`src/rtl/vga_pkg.sv`:
```
// Shared definitions for the VGA capture path.
//   HActiveDef / VActiveDef : default active-area geometry (640x480)
//   WrStrb                  : byte strobe for a 24-bit pixel in a 32-bit word
//   cap_state_e             : capture FSM states
//   pix_entry_t             : one buffered pixel with its coordinates
package vga_pkg;

  localparam int unsigned HActiveDef = 640;
  localparam int unsigned VActiveDef = 480;

  localparam logic [3:0] WrStrb = 4'b0111;

  typedef enum logic [1:0] {
    StIdle,
    StArm,
    StCapture
  } cap_state_e;

  typedef struct packed {
    logic [9:0]  x;
    logic [8:0]  y;
    logic [23:0] rgb;
  } pix_entry_t;

endpackage

```
`src/rtl/vga_cap_fifo.sv`:
```
// Synchronous FIFO of pixel entries.
//   clk, clrn    : clock, asynchronous active-low reset
//   push_i       : write request; accepted when not full, or when full and a pop happens too
//   push_data_i  : entry to write
//   pop_i        : read request; ignored when empty
//   pop_data_o   : head entry, stable until popped
//   full_o       : Depth entries held
//   empty_o      : no entries held
module vga_cap_fifo
  import vga_pkg::*;
#(
  parameter int unsigned Depth = 8
) (
  input  logic       clk,
  input  logic       clrn,
  input  logic       push_i,
  input  pix_entry_t push_data_i,
  input  logic       pop_i,
  output pix_entry_t pop_data_o,
  output logic       full_o,
  output logic       empty_o
);

  localparam int unsigned AW = $clog2(Depth);

  // One extra pointer bit distinguishes full from empty.
  logic [AW:0] wr_ptr_q, wr_ptr_d;
  logic [AW:0] rd_ptr_q, rd_ptr_d;
  pix_entry_t  mem_q [Depth];
  logic        do_push, do_pop;

  assign empty_o = (wr_ptr_q == rd_ptr_q);
  assign full_o  = (wr_ptr_q[AW] != rd_ptr_q[AW]) &&
                   (wr_ptr_q[AW-1:0] == rd_ptr_q[AW-1:0]);

  assign do_pop  = pop_i && !empty_o;
  // A pop in the same cycle frees the slot, so a full FIFO can still accept.
  assign do_push = push_i && (!full_o || do_pop);

  always_comb begin
    wr_ptr_d = wr_ptr_q;
    rd_ptr_d = rd_ptr_q;
    if (do_push) wr_ptr_d = wr_ptr_q + 1'b1;
    if (do_pop)  rd_ptr_d = rd_ptr_q + 1'b1;
  end

  always_ff @(posedge clk or negedge clrn) begin
    if (!clrn) begin
      wr_ptr_q <= '0;
      rd_ptr_q <= '0;
    end else begin
      wr_ptr_q <= wr_ptr_d;
      rd_ptr_q <= rd_ptr_d;
    end
  end

  always_ff @(posedge clk) begin
    if (do_push) mem_q[wr_ptr_q[AW-1:0]] <= push_data_i;
  end

  assign pop_data_o = mem_q[rd_ptr_q[AW-1:0]];

endmodule

```
`src/rtl/vga_capture.sv`:
```
// Pixel-stream receiver: registers the VGA stream, tags active pixels with {x,y} and writes them
// into the framebuffer through a valid/ready write-master port.
//   clk, clrn          : clock, asynchronous active-low reset
//   cap_en             : capture enable (level)
//   vga_r/g/b, hsync, vsync, valid : pixel stream (syncs active-low)
//   WriteAddrOut/DataOut/Strb/Valid, SlaverWriteReady : write-master port
//   busy               : FSM not idle or writes still pending
//   frame_done         : one-cycle pulse at the vsync fall that ends a captured frame
//   overflow           : sticky, a pixel was dropped on a full buffer
//   drop_cnt           : dropped-pixel count, only when VGA_CAP_DROP_CNT_EN is defined
module vga_capture
  import vga_pkg::*;
#(
  parameter logic [31:0] BASE_ADDR  = 32'h5000_0000,
  parameter int unsigned H_ACTIVE   = HActiveDef,
  parameter int unsigned V_ACTIVE   = VActiveDef,
  parameter int unsigned FIFO_DEPTH = 8
) (
  input  logic        clk,
  input  logic        clrn,
  input  logic        cap_en,
  input  logic [7:0]  vga_r,
  input  logic [7:0]  vga_g,
  input  logic [7:0]  vga_b,
  input  logic        hsync,
  input  logic        vsync,
  input  logic        valid,
  output logic [31:0] WriteAddrOut,
  output logic [31:0] WriteDataOut,
  output logic [3:0]  WriteStrb,
  output logic        WriteValid,
  input  logic        SlaverWriteReady,
  output logic        busy,
  output logic        frame_done,
  output logic        overflow
`ifdef VGA_CAP_DROP_CNT_EN
  ,
  output logic [15:0] drop_cnt
`endif
);

  localparam logic [9:0] HMax = 10'(H_ACTIVE);
  localparam logic [8:0] VMax = 9'(V_ACTIVE);

  // Input stage and delayed copies for edge detection
  logic [7:0] r_q, g_q, b_q;
  logic       hsync_q, vsync_q, valid_q;
  logic       vsync_dly_q, valid_dly_q;

  cap_state_e state_q, state_d;
  logic [9:0] x_q, x_d;
  logic [8:0] y_q, y_d;
  logic       frame_done_q, frame_done_d;
  logic       overflow_q, overflow_d;
`ifdef VGA_CAP_DROP_CNT_EN
  logic [15:0] drop_cnt_q, drop_cnt_d;
`endif

  logic       vsync_fall, valid_fall;
  logic       push, pop, drop;
  logic       fifo_full, fifo_empty;
  pix_entry_t push_entry, head;

  // Line timing comes entirely from valid; hsync is sampled but not needed.
  logic unused_hsync;
  assign unused_hsync = hsync_q;

  assign vsync_fall = vsync_dly_q && !vsync_q;
  assign valid_fall = valid_dly_q && !valid_q;

  assign push  = (state_q == StCapture) && valid_q && (x_q < HMax) && (y_q < VMax);
  assign pop   = WriteValid && SlaverWriteReady;
  assign drop  = push && fifo_full && !pop;

  assign push_entry = '{x: x_q, y: y_q, rgb: {r_q, g_q, b_q}};

  always_comb begin
    state_d      = state_q;
    x_d          = x_q;
    y_d          = y_q;
    frame_done_d = 1'b0;
    overflow_d   = overflow_q;
`ifdef VGA_CAP_DROP_CNT_EN
    drop_cnt_d   = drop_cnt_q;
`endif
    unique case (state_q)
      StIdle: begin
        if (cap_en) begin
          state_d    = StArm;
          overflow_d = 1'b0;
`ifdef VGA_CAP_DROP_CNT_EN
          drop_cnt_d = '0;
`endif
        end
      end
      StArm: begin
        if (!cap_en) begin
          state_d = StIdle;
        end else if (vsync_fall) begin
          state_d = StCapture;
          x_d     = '0;
          y_d     = '0;
        end
      end
      StCapture: begin
        if (vsync_fall) begin
          frame_done_d = 1'b1;
          x_d          = '0;
          y_d          = '0;
          if (!cap_en) state_d = StIdle;
        end else if (valid_fall) begin
          x_d = '0;
          if (y_q < VMax) y_d = y_q + 9'd1;
        end else if (valid_q && (x_q < HMax)) begin
          // Saturating at H_ACTIVE keeps overlong lines from wrapping back into range.
          x_d = x_q + 10'd1;
        end
      end
      default: state_d = StIdle;
    endcase
    if (drop) begin
      overflow_d = 1'b1;
`ifdef VGA_CAP_DROP_CNT_EN
      if (drop_cnt_q != 16'hFFFF) drop_cnt_d = drop_cnt_q + 16'd1;
`endif
    end
  end

  always_ff @(posedge clk or negedge clrn) begin
    if (!clrn) begin
      r_q          <= '0;
      g_q          <= '0;
      b_q          <= '0;
      hsync_q      <= 1'b0;
      vsync_q      <= 1'b0;
      valid_q      <= 1'b0;
      vsync_dly_q  <= 1'b0;
      valid_dly_q  <= 1'b0;
      state_q      <= StIdle;
      x_q          <= '0;
      y_q          <= '0;
      frame_done_q <= 1'b0;
      overflow_q   <= 1'b0;
`ifdef VGA_CAP_DROP_CNT_EN
      drop_cnt_q   <= '0;
`endif
    end else begin
      r_q          <= vga_r;
      g_q          <= vga_g;
      b_q          <= vga_b;
      hsync_q      <= hsync;
      vsync_q      <= vsync;
      valid_q      <= valid;
      vsync_dly_q  <= vsync_q;
      valid_dly_q  <= valid_q;
      state_q      <= state_d;
      x_q          <= x_d;
      y_q          <= y_d;
      frame_done_q <= frame_done_d;
      overflow_q   <= overflow_d;
`ifdef VGA_CAP_DROP_CNT_EN
      drop_cnt_q   <= drop_cnt_d;
`endif
    end
  end

  vga_cap_fifo #(
    .Depth(FIFO_DEPTH)
  ) u_fifo (
    .clk        (clk),
    .clrn       (clrn),
    .push_i     (push),
    .push_data_i(push_entry),
    .pop_i      (pop),
    .pop_data_o (head),
    .full_o     (fifo_full),
    .empty_o    (fifo_empty)
  );

  // Address/data are zeroed when idle so the port reads all-zero out of reset.
  assign WriteValid   = !fifo_empty;
  assign WriteAddrOut = WriteValid ? (BASE_ADDR | {13'b0, head.x, head.y}) : '0;
  assign WriteDataOut = WriteValid ? {8'h00, head.rgb} : '0;
  assign WriteStrb    = WriteValid ? WrStrb : 4'b0000;

  assign busy       = (state_q != StIdle) || !fifo_empty;
  assign frame_done = frame_done_q;
  assign overflow   = overflow_q;
`ifdef VGA_CAP_DROP_CNT_EN
  assign drop_cnt   = drop_cnt_q;
`endif

endmodule

```
`config.mk`:
```
export PLATFORM = ihp-sg13g2
export DESIGN_NAME = vga_capture
export DESIGN_NICKNAME = d
export VERILOG_FILES = /design/src/rtl/vga_pkg.sv /design/src/rtl/vga_cap_fifo.sv /design/src/rtl/vga_capture.sv
export SDC_FILE = /design/constraint.sdc
export NUM_CORES = 1
export LEC_CHECK = 0
export ABC_AREA = 0
export BUFFER_PORTS_ARGS = -buffer_cell sg13g2_buf_4
export CAP_MARGIN = 25
export CORE_UTILIZATION = 39
export CTS_CLUSTER_DIAMETER = 120
export DETAILED_ROUTE_END_ITERATION = 8
export PLACE_DENSITY_LB_ADDON = 0.05
export SLEW_MARGIN = 20
export SYNTH_ARGS = -nofsm -noshare
export SYNTH_HDL_FRONTEND = slang
export SYNTH_SLANG_ARGS = --single-unit
```
`constraint.sdc`:
```
create_clock -name clk -period 2.27 [get_ports clk]
set_clock_uncertainty 0.15 [all_clocks]
set_input_delay 0.1135 -clock clk [delete_from_list [all_inputs] [get_ports clk]]
set_output_delay 0.1135 -clock clk [all_outputs]
set_load 0.005 [all_outputs]
```
==> impl_metrics.json, run 1 <==
{
  "cp.required_ps": 2290,
  "comb_power_share_pct": 19.8,
  "synth-seq-area-share_pct": 58.7,
  "die_area_mm2": 0.108,
  "final_core_density_pct": 47.3,
  "post_synth_instance_area_mm2": 0.0336,
  "place.detailed.hpwl_um": 42600,
  "worst_path_largest_cell_delay_ps": 230,
  "synth.most_common_cell": "dfrbpq_1",
  "yosys-top-cells-count": "dfrbpq_1, mux2_1, buf_1",
  "post_synth_inst_count": 1267,
  "final_max_slew_viol_count": 0,
  "final.setup.tns_ps": 0,
  "nNetsFinal": 1832,
  "dr.pass1.iters": 4,
  "ff2ff_path_depth": 8,
  "post_layout_nonfiller_instances": 1805,
  "place_ws_ps": 105,
  "core_area_mm2": 0.0854,
  "syn_to_final_growth_pct": 20.1,
  "cts_sinks": 403,
  "run_status": "finished clean",
  "drt_drc_violations_left": 0,
  "grtUsageTotal_pct": 7.33,
  "placementRows": 77,
  "synthesis.area_per_instance_um2": 26.5,
  "timing.critical_path.max_delay_family": "buffers and inverters",
  "place_inst": 1706,
  "max_cap_viol_count": 0,
  "cts.reportedPaths.clkPinSlew_ps": 30,
  "routed_wire_length_per_instance_um": 33.4,
  "cp_num_buf_inv": 3,
  "drtAntennaViolNets": 0,
  "internal_power_component_mw": 18.3,
  "fp.dieW_um": 329,
  "cts_made_buffers": 60,
  "max_slew.worst_pin.slew_ps": 445,
  "relSlewSlack_pct": 82.3,
  "critical_path_peak_fanout": 8,
  "globalplace.congestion": 0.478,
  "criticalPathCategory": "flip-flop to flip-flop",
  "p_seq_share_pct": 51.8,
  "reg2reg_slack_ps": 170,
  "drv_fanout": 0,
  "cp.arrival_ps": 2120,
  "report.final.hold_viol_count": 0,
  "synth_largest_area_cell": "dfrbpq_1",
  "cellLeakagePower_nw": 3080,
  "pwr_per_cell_area_mw_per_mm2": 559,
  "power.share.switching_pct": 19.0,
  "worstHoldStart": "vsync_q",
  "cp_num_cells": 8,
  "cp_cell_sequence": "o21ai_1 > nand4_1 > a21o_1 > buf_2 > nor4_2 > buf_1 > buf_1 > mux2_1",
  "antennaDiodeCount": 0,
  "power_switching_mw": 4.30,
  "critical_path.slowest_cell": "buf_1",
  "r2r_start": "x_q[7]",
  "cts-htree-levels": 3,
  "number_of_antenna_violations_at_the_first_check_in_global_routing": 0,
  "floorplan.io_pins": 103,
  "ys_dominant_reg_cell": "dfrbpq_1",
  "p_clk_share_pct": 28.3,
  "cts_buffer_depth": 3,
  "timing.critical_path.mode_cell": "buf_1",
  "critical_path.reg2reg.endpoint": "u_fifo.mem_q[5][9]",
  "fin_crit_sh_pct": 92.7,
  "synth.ff_latch_count": 403,
  "initial_utilization_pct": 39.4,
  "synth_warnings": 1,
  "worst_hold_path_depth": 0,
  "grt_remaining_overflow": 0,
  "hold_class": "flip-flop to flip-flop",
  "yosysUniqueCellTypes": 33,
  "drt_iter0_drc": 306,
  "first_global_vias": 11800,
  "fmax_mhz": 475,
  "vias_per_cell": 5.77,
  "post-route-worst-setup-slack_ps": 167,
  "fraction_of_final_layout_cells_with_drive_strength_greater_than_1_pct": 11.4,
  "route.vias.total": 10400,
  "tap_cells": 0,
  "die_h_um": 329,
  "place.port_buffers": 81,
  "max_vdd_drop_mv": 5.49,
  "drt-total-wl_um": 60200,
  "power.total_mw": 22.6,
  "synth_top_area_share_pct": 58.7,
  "grt_max_degree": 9,
  "grt_first_pass_wirelength_um": 90500,
  "rsz_0062_raised_after_global_routing": "no",
  "setup_violations": 0,
  "final_period_minus_worst_setup_slack_ps": 2100,
  "insertion_delay_ps": 290,
  "hold_critical_path_endpoint": "vsync_dly_q",
  "worstSetupStartpointType": "flip-flop",
  "ys_top_cells_by_area": "dfrbpq_1, mux2_1, mux4_1",
  "cts_tree": "done",
  "endpoint_kind": "flip-flop",
  "cts_root_buffer": "buf_16"
}
## state kept, by name (all words and copies together), names as in the netlist, 2 cells and up
| register | count |
|---|---|
| b_q | 8 |
| g_q | 8 |
| u_fifo.wr_ptr_q | 4 |
| u_fifo.rd_ptr_q | 4 |
| y_q | 9 |
| u_fifo.mem_q | 344 |
| state_q | 2 |
| x_q | 10 |
| r_q | 8 |
## layout make-up
cell class                      count  area [um^2]
Sequential cell                   403        19700
Fill cell                        4689        45000
Timing Repair Buffer              268         2940
Tie cell                          364         2640
Inverter                           10         54.4
Multi-Input combinational cell    694        12000
Clock buffer                       66         2990
## power groups by stage
| stage | clock network (mW) | registers [mW] | logic, mW |
|---|---|---|---|
| 6_report | 6.39 | 11.7 | 4.48 |
| 2_1_floorplan | 0 | 11.5 | 3.40 |
| 3_3_place_gp | 0 | 11.8 | 4.50 |
| 3_5_place_dp | 0 | 11.8 | 4.51 |
| 5_1_grt | 6.73 | 11.8 | 4.84 |
| 4_1_cts | 6.47 | 11.7 | 4.56 |
## metal layers
| layer | part of all wire [%] | up-vias | wire (um) | global-route usage [%] |
|---|---|---|---|---|
| Metal1 | - | 5626 | - | - |
| Metal2 | 52 | 4763 | 31300 | 16.8 |
| Metal3 | 48 | 28 | 28800 | 12.8 |
| Metal4 | 0.32 | 0 | 192 | 0.0157 |
| Metal5 | 0 | - | 0 | 0 |
## cell families after synthesis
group,synth area share (%)
xor gates and xnor gates,0.647
and+or+nand+nor,4.48
other,0.0432
AOI/OAI and AO/OA,2.02
muxes,28.5
DFF,58.7
buffers and inverters,5.57
## how the worst max path moves through the flow
stage | slack (ps) | end | startpoint
floorplan | 750 | u_fifo.mem_q[4][25] | y_q[8]
global placement | 130 | u_fifo.mem_q[0][6] | u_fifo.rd_ptr_q[0]
detailed placement | 110 | u_fifo.mem_q[0][6] | u_fifo.rd_ptr_q[0]
CTS | 0.9 | WriteDataOut[2] | u_fifo.rd_ptr_q[0]
global route | 10 | WriteDataOut[22] | u_fifo.rd_ptr_q[0]
finish | 170 | u_fifo.mem_q[5][9] | x_q[7]
## per-stage QoR
step / hold slack (ps) / area (um^2)
3_3_place_gp: 55.4 / 36900
5_1_grt: 78.2 / 40400
4_1_cts: 73.8 / 40300
3_5_place_dp: 55.3 / 36900
2_1_floorplan: -4.27 / 36300
6_report: 69.2 / 40400
## placed cells by master (no fill, tap or decap), drive strengths merged, types with 7 or more instances in the layout
| master | synthesis | layout |
|---|---|---|
| dfrbpq | 403 | 403 |
| mux2 | 348 | 348 |
| tiehi | 1 | 344 |
| buf | 158 | 305 |
| nand2 | 98 | 98 |
| mux4 | 86 | 86 |
| a21oi | 49 | 49 |
| dlygate4sd3 | 0 | 29 |
| tielo | 1 | 20 |
| o21ai | 19 | 19 |
| nor2 | 15 | 15 |
| inv | 10 | 10 |
| xor2 | 9 | 9 |
| nand3 | 9 | 9 |
| nand4 | 7 | 7 |
| nor2b | 7 | 7 |
| nor4 | 7 | 7 |
## repair_timing
item,4_1_cts,5_1_grt
hold endpoints to repair,37,0
endpoints found under the setup margin,23,49
gates resized for setup,3,9
cloned,0,0
pin swaps,0,2
setup buffers,0,4
hold buffers,29,0
No activity file was read; power rests on OpenSTA's default activity.
==> run 2, diff against run 1 <==
--- a/config.mk
+++ b/config.mk
@@ -8,7 +8,8 @@
 export ABC_AREA = 0
 export BUFFER_PORTS_ARGS = -buffer_cell sg13g2_buf_4
 export CAP_MARGIN = 25
-export CORE_UTILIZATION = 39
+export CORE_UTILIZATION = 65
+export CTS_BUF_LIST = sg13g2_buf_4 sg13g2_buf_8 sg13g2_buf_16
 export CTS_CLUSTER_DIAMETER = 120
 export DETAILED_ROUTE_END_ITERATION = 8
 export PLACE_DENSITY_LB_ADDON = 0.05
==> constraint.sdc (replaced) <==
create_clock -name clk -period 2.45 [get_ports clk]
set_clock_uncertainty 0.15 [all_clocks]
set_input_delay 0.1225 -clock clk [delete_from_list [all_inputs] [get_ports clk]]
set_output_delay 0.1225 -clock clk [all_outputs]
set_load 0.005 [all_outputs]
==> run 2 against run 1 <==
  * Flip-flop and latch count stayed put
  * Non-clock buffer count decreased by 14
  * Wire length shrank 8.4%
  * Design area fell by 0.97%
  * Combinational power down 9.6%
  * Critical path depth down 1
  * Core utilization grew 32 points
  * First-iteration DRC count increased by 52%
  * Largest power group unchanged
  * Highest routed layer is now Metal5
==> impl_metrics.json, run 2 (synthesis gave the netlist of run 1 again) <==
{
  "global_route.usage.metal4_pct": 0,
  "top_usage_layer": "Metal2",
  "max_slew.worst_pin.slew_ps": 409,
  "p_seq_share_pct": 53.3,
  "place_inst": 1696,
  "timing.hold.ws_ps": 69.3,
  "reg2reg_slack_ps": 220,
  "grt_remaining_overflow": 0,
  "criticalPathCategory": "flip-flop to output port",
  "drt_drc_violations_left": 0,
  "r2r_start": "x_q[8]",
  "fillerInstances": 1761,
  "insertion_delay_ps": 330,
  "route.vias.total": 10500,
  "pwr_per_cell_area_mw_per_mm2": 511,
  "cp.arrival_ps": 2020,
  "drt-total-wl_um": 55200,
  "relSlewSlack_pct": 83.7,
  "comb_power_share_pct": 19.8,
  "cts_root_buffer": "buf_8",
  "endpoint_kind": "output port",
  "drtAntennaViolNets": 0,
  "syn_to_final_growth_pct": 18.9,
  "antennaDiodeCount": 0,
  "final_period_minus_worst_setup_slack_ps": 2300,
  "final_max_slew_viol_count": 0,
  "grt_first_pass_wirelength_um": 86000,
  "worstSetupStartpointType": "flip-flop",
  "globalplace.congestion": 0.490,
  "max_vdd_drop_mv": 6.38,
  "place_ws_ps": 189,
  "p_clk_share_pct": 26.9,
  "crit_startpoint": "u_fifo.rd_ptr_q[0]",
  "final_core_density_pct": 79.0,
  "first_global_vias": 11700,
  "fin_area_mm2": 0.0400,
  "grt_util_metal2_pct": 25.8,
  "ff2ff_path_depth": 8,
  "core_area_mm2": 0.0506,
  "drt_iter0_drc": 464,
  "flip_flop_count_of_the_largest_register_after_layout": 344,
  "die_area_mm2": 0.0689,
  "setup_violations": 0,
  "post_layout_nonfiller_instances": 1791,
  "number_of_antenna_violations_at_the_first_check_in_global_routing": 0,
  "grt_max_degree": 9,
  "dr.pass1.iters": 4,
  "final.setup.tns_ps": 0,
  "grtUsageTotal_pct": 10.5,
  "fraction_of_final_layout_cells_with_drive_strength_greater_than_1_pct": 9.72,
  "worstHoldStart": "vsync_q",
  "internal_power_component_mw": 16.6,
  "critical_path_peak_fanout": 7,
  "detailroute.wirelength.metal3_um": 24900,
  "die_h_um": 262,
  "run_status": "finished clean",
  "tap_cells": 0,
  "cts_sinks": 403,
  "cellLeakagePower_nw": 977,
  "route.metal4.wl_um": 864,
  "place.port_buffers": 81,
  "placementRows": 59,
  "fin_crit_sh_pct": 93.7,
  "initial_utilization_pct": 66.4,
  "report.final.hold_viol_count": 0,
  "cp.required_ps": 2180,
  "timing.critical_path.to": "WriteAddrOut[17]",
  "detailed_place.area_mm2": 0.0367,
  "use_metal3_pct": 17.2,
  "cts-htree-levels": 3,
  "cts_tree": "done",
  "wl_metal2_um": 29400,
  "nNetsFinal": 1818,
  "cts_made_buffers": 60,
  "power.share.switching_pct": 18.7,
  "cts.reportedPaths.clkPinSlew_ps": 30,
  "post-route-worst-setup-slack_ps": 154,
  "routed_wire_length_per_instance_um": 30.8,
  "max_cap_viol_count": 0,
  "most_common_library_cell_in_the_layout_ignoring_fill_and_taps": "dfrbpq_1",
  "drv_fanout": 0,
  "mostFrequentLayoutCells": "dfrbpq_1, mux2_1, tiehi, buf_1, nand2_1",
  "fmax_mhz": 435,
  "cts_buffer_depth": 3,
  "floorplan.io_pins": 103,
  "hold_class": "flip-flop to flip-flop",
  "power.total_mw": 20.4,
  "fp.dieW_um": 262,
  "power_switching_mw": 3.83,
  "place.detailed.hpwl_um": 39700,
  "rsz_0062_raised_after_global_routing": "no",
  "critical_path.reg2reg.endpoint": "u_fifo.mem_q[6][0]",
  "vias_per_cell": 5.86
}
[run 2: cell count changes in the layout (fill, tap and decap cells not counted), sizes merged]
cell / delta
buf: -14
[run 2: worst min path at each step]
stage | endpoint | slack [ps] | depth (start not counted)
3_5_place_dp | b_q[5] | 60 | 1
5_1_grt | g_q[6] | 70 | 2
4_1_cts | vsync_dly_q | 70 | 0
6_report | vsync_dly_q | 70 | 0
2_1_floorplan | b_q[0] | 5 | 0
3_3_place_gp | vsync_dly_q | 60 | 0
[run 2: final cells by class]
type | instances | area [um^2] | area share (%)
multi-input cells | 694 | 12000 | 30.0
tie cells | 364 | 2640 | 6.61
inverters | 10 | 54.4 | 0.136
repair buffers | 254 | 2750 | 6.88
clock buffers | 66 | 2800 | 7.00
flip-flops and latches | 403 | 19700 | 49.4
[run 2: metal layers]
metal   vias up  part of all wire [%]
Metal3      105                    45
Metal2     4782                    53
Metal5        -                 0.020
Metal4        2                   1.6
Metal1     5603                     -
[run 2: power by group through the flow]
| stage | registers [mW] | clock network, mW | logic (mW) |
|---|---|---|---|
| floorplan | 10.7 | 0 | 3.15 |
| global placement | 10.9 | 0 | 3.96 |
| detailed placement | 11.0 | 0 | 4.01 |
| CTS | 10.9 | 5.51 | 4.07 |
| global route | 11.0 | 5.75 | 4.31 |
| finish | 10.9 | 5.49 | 4.05 |
[run 2: critical path, stage by stage, from the launching register on]
cell	delay (ps)
dfrbpq_1	330
buf_1	250
buf_1	250
buf_1	340
mux4_1	310
nand2_1	40
a21oi_1	70
buf_4	100
[run 2: what timing repair did]
action	4_1_cts	5_1_grt
gates resized for setup	0	4
hold buffers	29	0
setup buffers	0	0
hold endpoints to repair	38	0
setup endpoints to repair	0	7
==> run 3, diff against run 2 <==
--- a/config.mk
+++ b/config.mk
@@ -16,4 +16,5 @@
 export SLEW_MARGIN = 20
 export SYNTH_ARGS = -nofsm -noshare
 export SYNTH_HDL_FRONTEND = slang
+export SYNTH_HIERARCHICAL = 1
 export SYNTH_SLANG_ARGS = --single-unit
==> run 3 against run 2 <==
  * Sequential power about the same
  * Core utilization fell by 1.7 points
  * Setup slack gained 68 ps
==> impl_metrics.json, run 3 <==
{
  "run_status": "finished clean",
  "grt_first_pass_wirelength_um": 82900,
  "place_inst": 1669,
  "endpoint_kind": "flip-flop",
  "rsz_0062_raised_after_global_routing": "no",
  "cts-htree-levels": 3,
  "syn_to_final_growth_pct": 16.6,
  "hold_class": "flip-flop to flip-flop",
  "post_synth_instance_area_mm2": 0.0346,
  "mostFrequentLayoutCells": "dfrbpq_1, mux2_1, tiehi, buf_1, buf_4",
  "dr.pass1.iters": 4,
  "setup_violations": 0,
  "drv_fanout": 0,
  "placementRows": 60,
  "timing.hold.ws_ps": 83.2,
  "grt_remaining_overflow": 0,
  "route.vias.total": 10400,
  "die_h_um": 266,
  "drtAntennaViolNets": 0,
  "cts_sinks": 403,
  "vias_per_cell": 5.87,
  "yosysUniqueCellTypes": 38,
  "worstSetupStartpointType": "flip-flop",
  "fraction_of_final_layout_cells_with_drive_strength_greater_than_1_pct": 10.6,
  "core_area_mm2": 0.0523,
  "final_core_density_pct": 77.3,
  "tap_cells": 0,
  "drt-total-wl_um": 54100,
  "report.final.hold_viol_count": 0,
  "synthesis.area_per_instance_um2": 27.8,
  "critical_path_peak_fanout": 8,
  "fmax_mhz": 449,
  "initial_utilization_pct": 66.2,
  "cts.reportedPaths.clkPinSlew_ps": 30,
  "synth.most_common_cell": "dfrbpq_1",
  "final_period_minus_worst_setup_slack_ps": 2230,
  "cp.required_ps": 2500,
  "ys_top_cells_by_area": "dfrbpq_1, mux2_1, mux4_1",
  "pwr_per_cell_area_mw_per_mm2": 499,
  "grt_max_degree": 9,
  "flip_flop_count_of_the_largest_register_after_layout": 344,
  "place.port_buffers": 81,
  "grtUsageTotal_pct": 9.99,
  "antennaDiodeCount": 0,
  "max_vdd_drop_mv": 4.83,
  "ff_latch_area_mm2": 0.0197,
  "cts_root_buffer": "buf_8",
  "cts_buffer_depth": 3,
  "fp.dieW_um": 266,
  "synth_largest_area_cell": "dfrbpq_1",
  "cts_made_buffers": 60,
  "post_layout_nonfiller_instances": 1774,
  "max_cap_viol_count": 0,
  "nNetsFinal": 1801,
  "place.detailed.hpwl_um": 38400,
  "synth.ff_latch_count": 403,
  "multiInputGateArea_mm2": 0.0124,
  "most_common_library_cell_in_the_layout_ignoring_fill_and_taps": "dfrbpq_1",
  "relSlewSlack_pct": 82.6,
  "insertion_delay_ps": 330,
  "globalplace.congestion": 0.491,
  "routed_wire_length_per_instance_um": 30.5,
  "cts_tree": "done",
  "floorplan.io_pins": 103,
  "fin_crit_sh_pct": 90.9,
  "yosys-top-cells-count": "dfrbpq_1, mux2_1, buf_1",
  "ys_dominant_reg_cell": "dfrbpq_1",
  "max_slew.worst_pin.slew_ps": 436,
  "die_area_mm2": 0.0706,
  "post_synth_inst_count": 1244,
  "synth-seq-area-share_pct": 57.0,
  "drt_drc_violations_left": 0,
  "number_of_antenna_violations_at_the_first_check_in_global_routing": 0,
  "final_max_slew_viol_count": 0,
  "drt_iter0_drc": 429,
  "cellLeakagePower_nw": 1060,
  "cp.arrival_ps": 2280,
  "synth_top_area_share_pct": 57.0,
  "criticalPathCategory": "flip-flop to flip-flop",
  "fillerInstances": 1894,
  "first_global_vias": 11400,
  "synth_warnings": 4
}
[run 3: cells by family after synthesis]
kind of cell / share of synthesized area, %
mux: 29.9
flops: 57.0
buf+inv: 7.23
simple gates: 3.88
compound gates: 1.22
xor+xnor: 0.713
other cells: 0.0419
[run 3: metal layers]
layer   wire, um  vias to the layer above  global-route usage (%)  part of all wire (%)
Metal5        48                        -                       0                 0.089
Metal1         -                     5573                       -                     -
Metal4       693                        6                       0                   1.3
Metal2     29600                     4755                    24.9                    55
Metal3     23800                       75                    15.9                    44
[run 3: power by group]
group	switching [mW]	internal, mW	total, mW
Clock	1.87	3.62	5.49
Sequential	0.391	10.2	10.6
Combinational	1.43	2.67	4.10
[run 3: timing repair]
| action | CTS | global route |
|---|---|---|
| endpoints found under the setup margin | 20 | 134 |
| pin swaps | 1 | 3 |
| hold endpoints to repair | 30 | 0 |
| gates resized for setup | 1 | 6 |
| setup buffers | 3 | 8 |
| hold buffers | 28 | 0 |
[run 3: final timing paths]
check                                      endpoint  slack [ps]          startpoint  cells past startpoint
min in group asynchronous                   vsync_q         240                clrn                      2
worst min register to register          vsync_dly_q          80             vsync_q                      0
worst max register to register  u_fifo/mem_q[0][34]         220  u_fifo/wr_ptr_q[1]                      9
max in group asynchronous                    g_q[0]        1310                clrn                      4
worst min-delay path                    vsync_dly_q          80             vsync_q                      0
worst max-delay path            u_fifo/mem_q[0][34]         220  u_fifo/wr_ptr_q[1]                      9
[run 3: metrics by stage]
step                      worst slack, ps  setup TNS, ps  total power, mW  area, um^2
final                                 222              0             20.2       40400
after global routing                 28.3              0             20.8       40400
after CTS                            24.4              0             20.2       40300
after detailed placement            -15.1          -65.8             14.7       37000
after global placement               7.56              0             14.7       37000
after floorplan                       661              0             13.8       37200
[run 3: final cells by class]
type / instances / share of cell area (%)
tie cells: 364 / 6.54
clock buffers: 66 / 6.93
inverters: 11 / 0.148
flip-flops and latches: 403 / 48.9
repair buffers: 251 / 6.86
multi-input cells: 679 / 30.6
[run 3: worst max-delay path, cell delays in order (launching register included)]
cell      delay, ps
dfrbpq_1        270
xnor2_1         160
nand3_1         210
nor2_1          170
nor2b_1         150
buf_1           140
o21ai_1         140
buf_2           190
buf_1           280
mux2_1          220
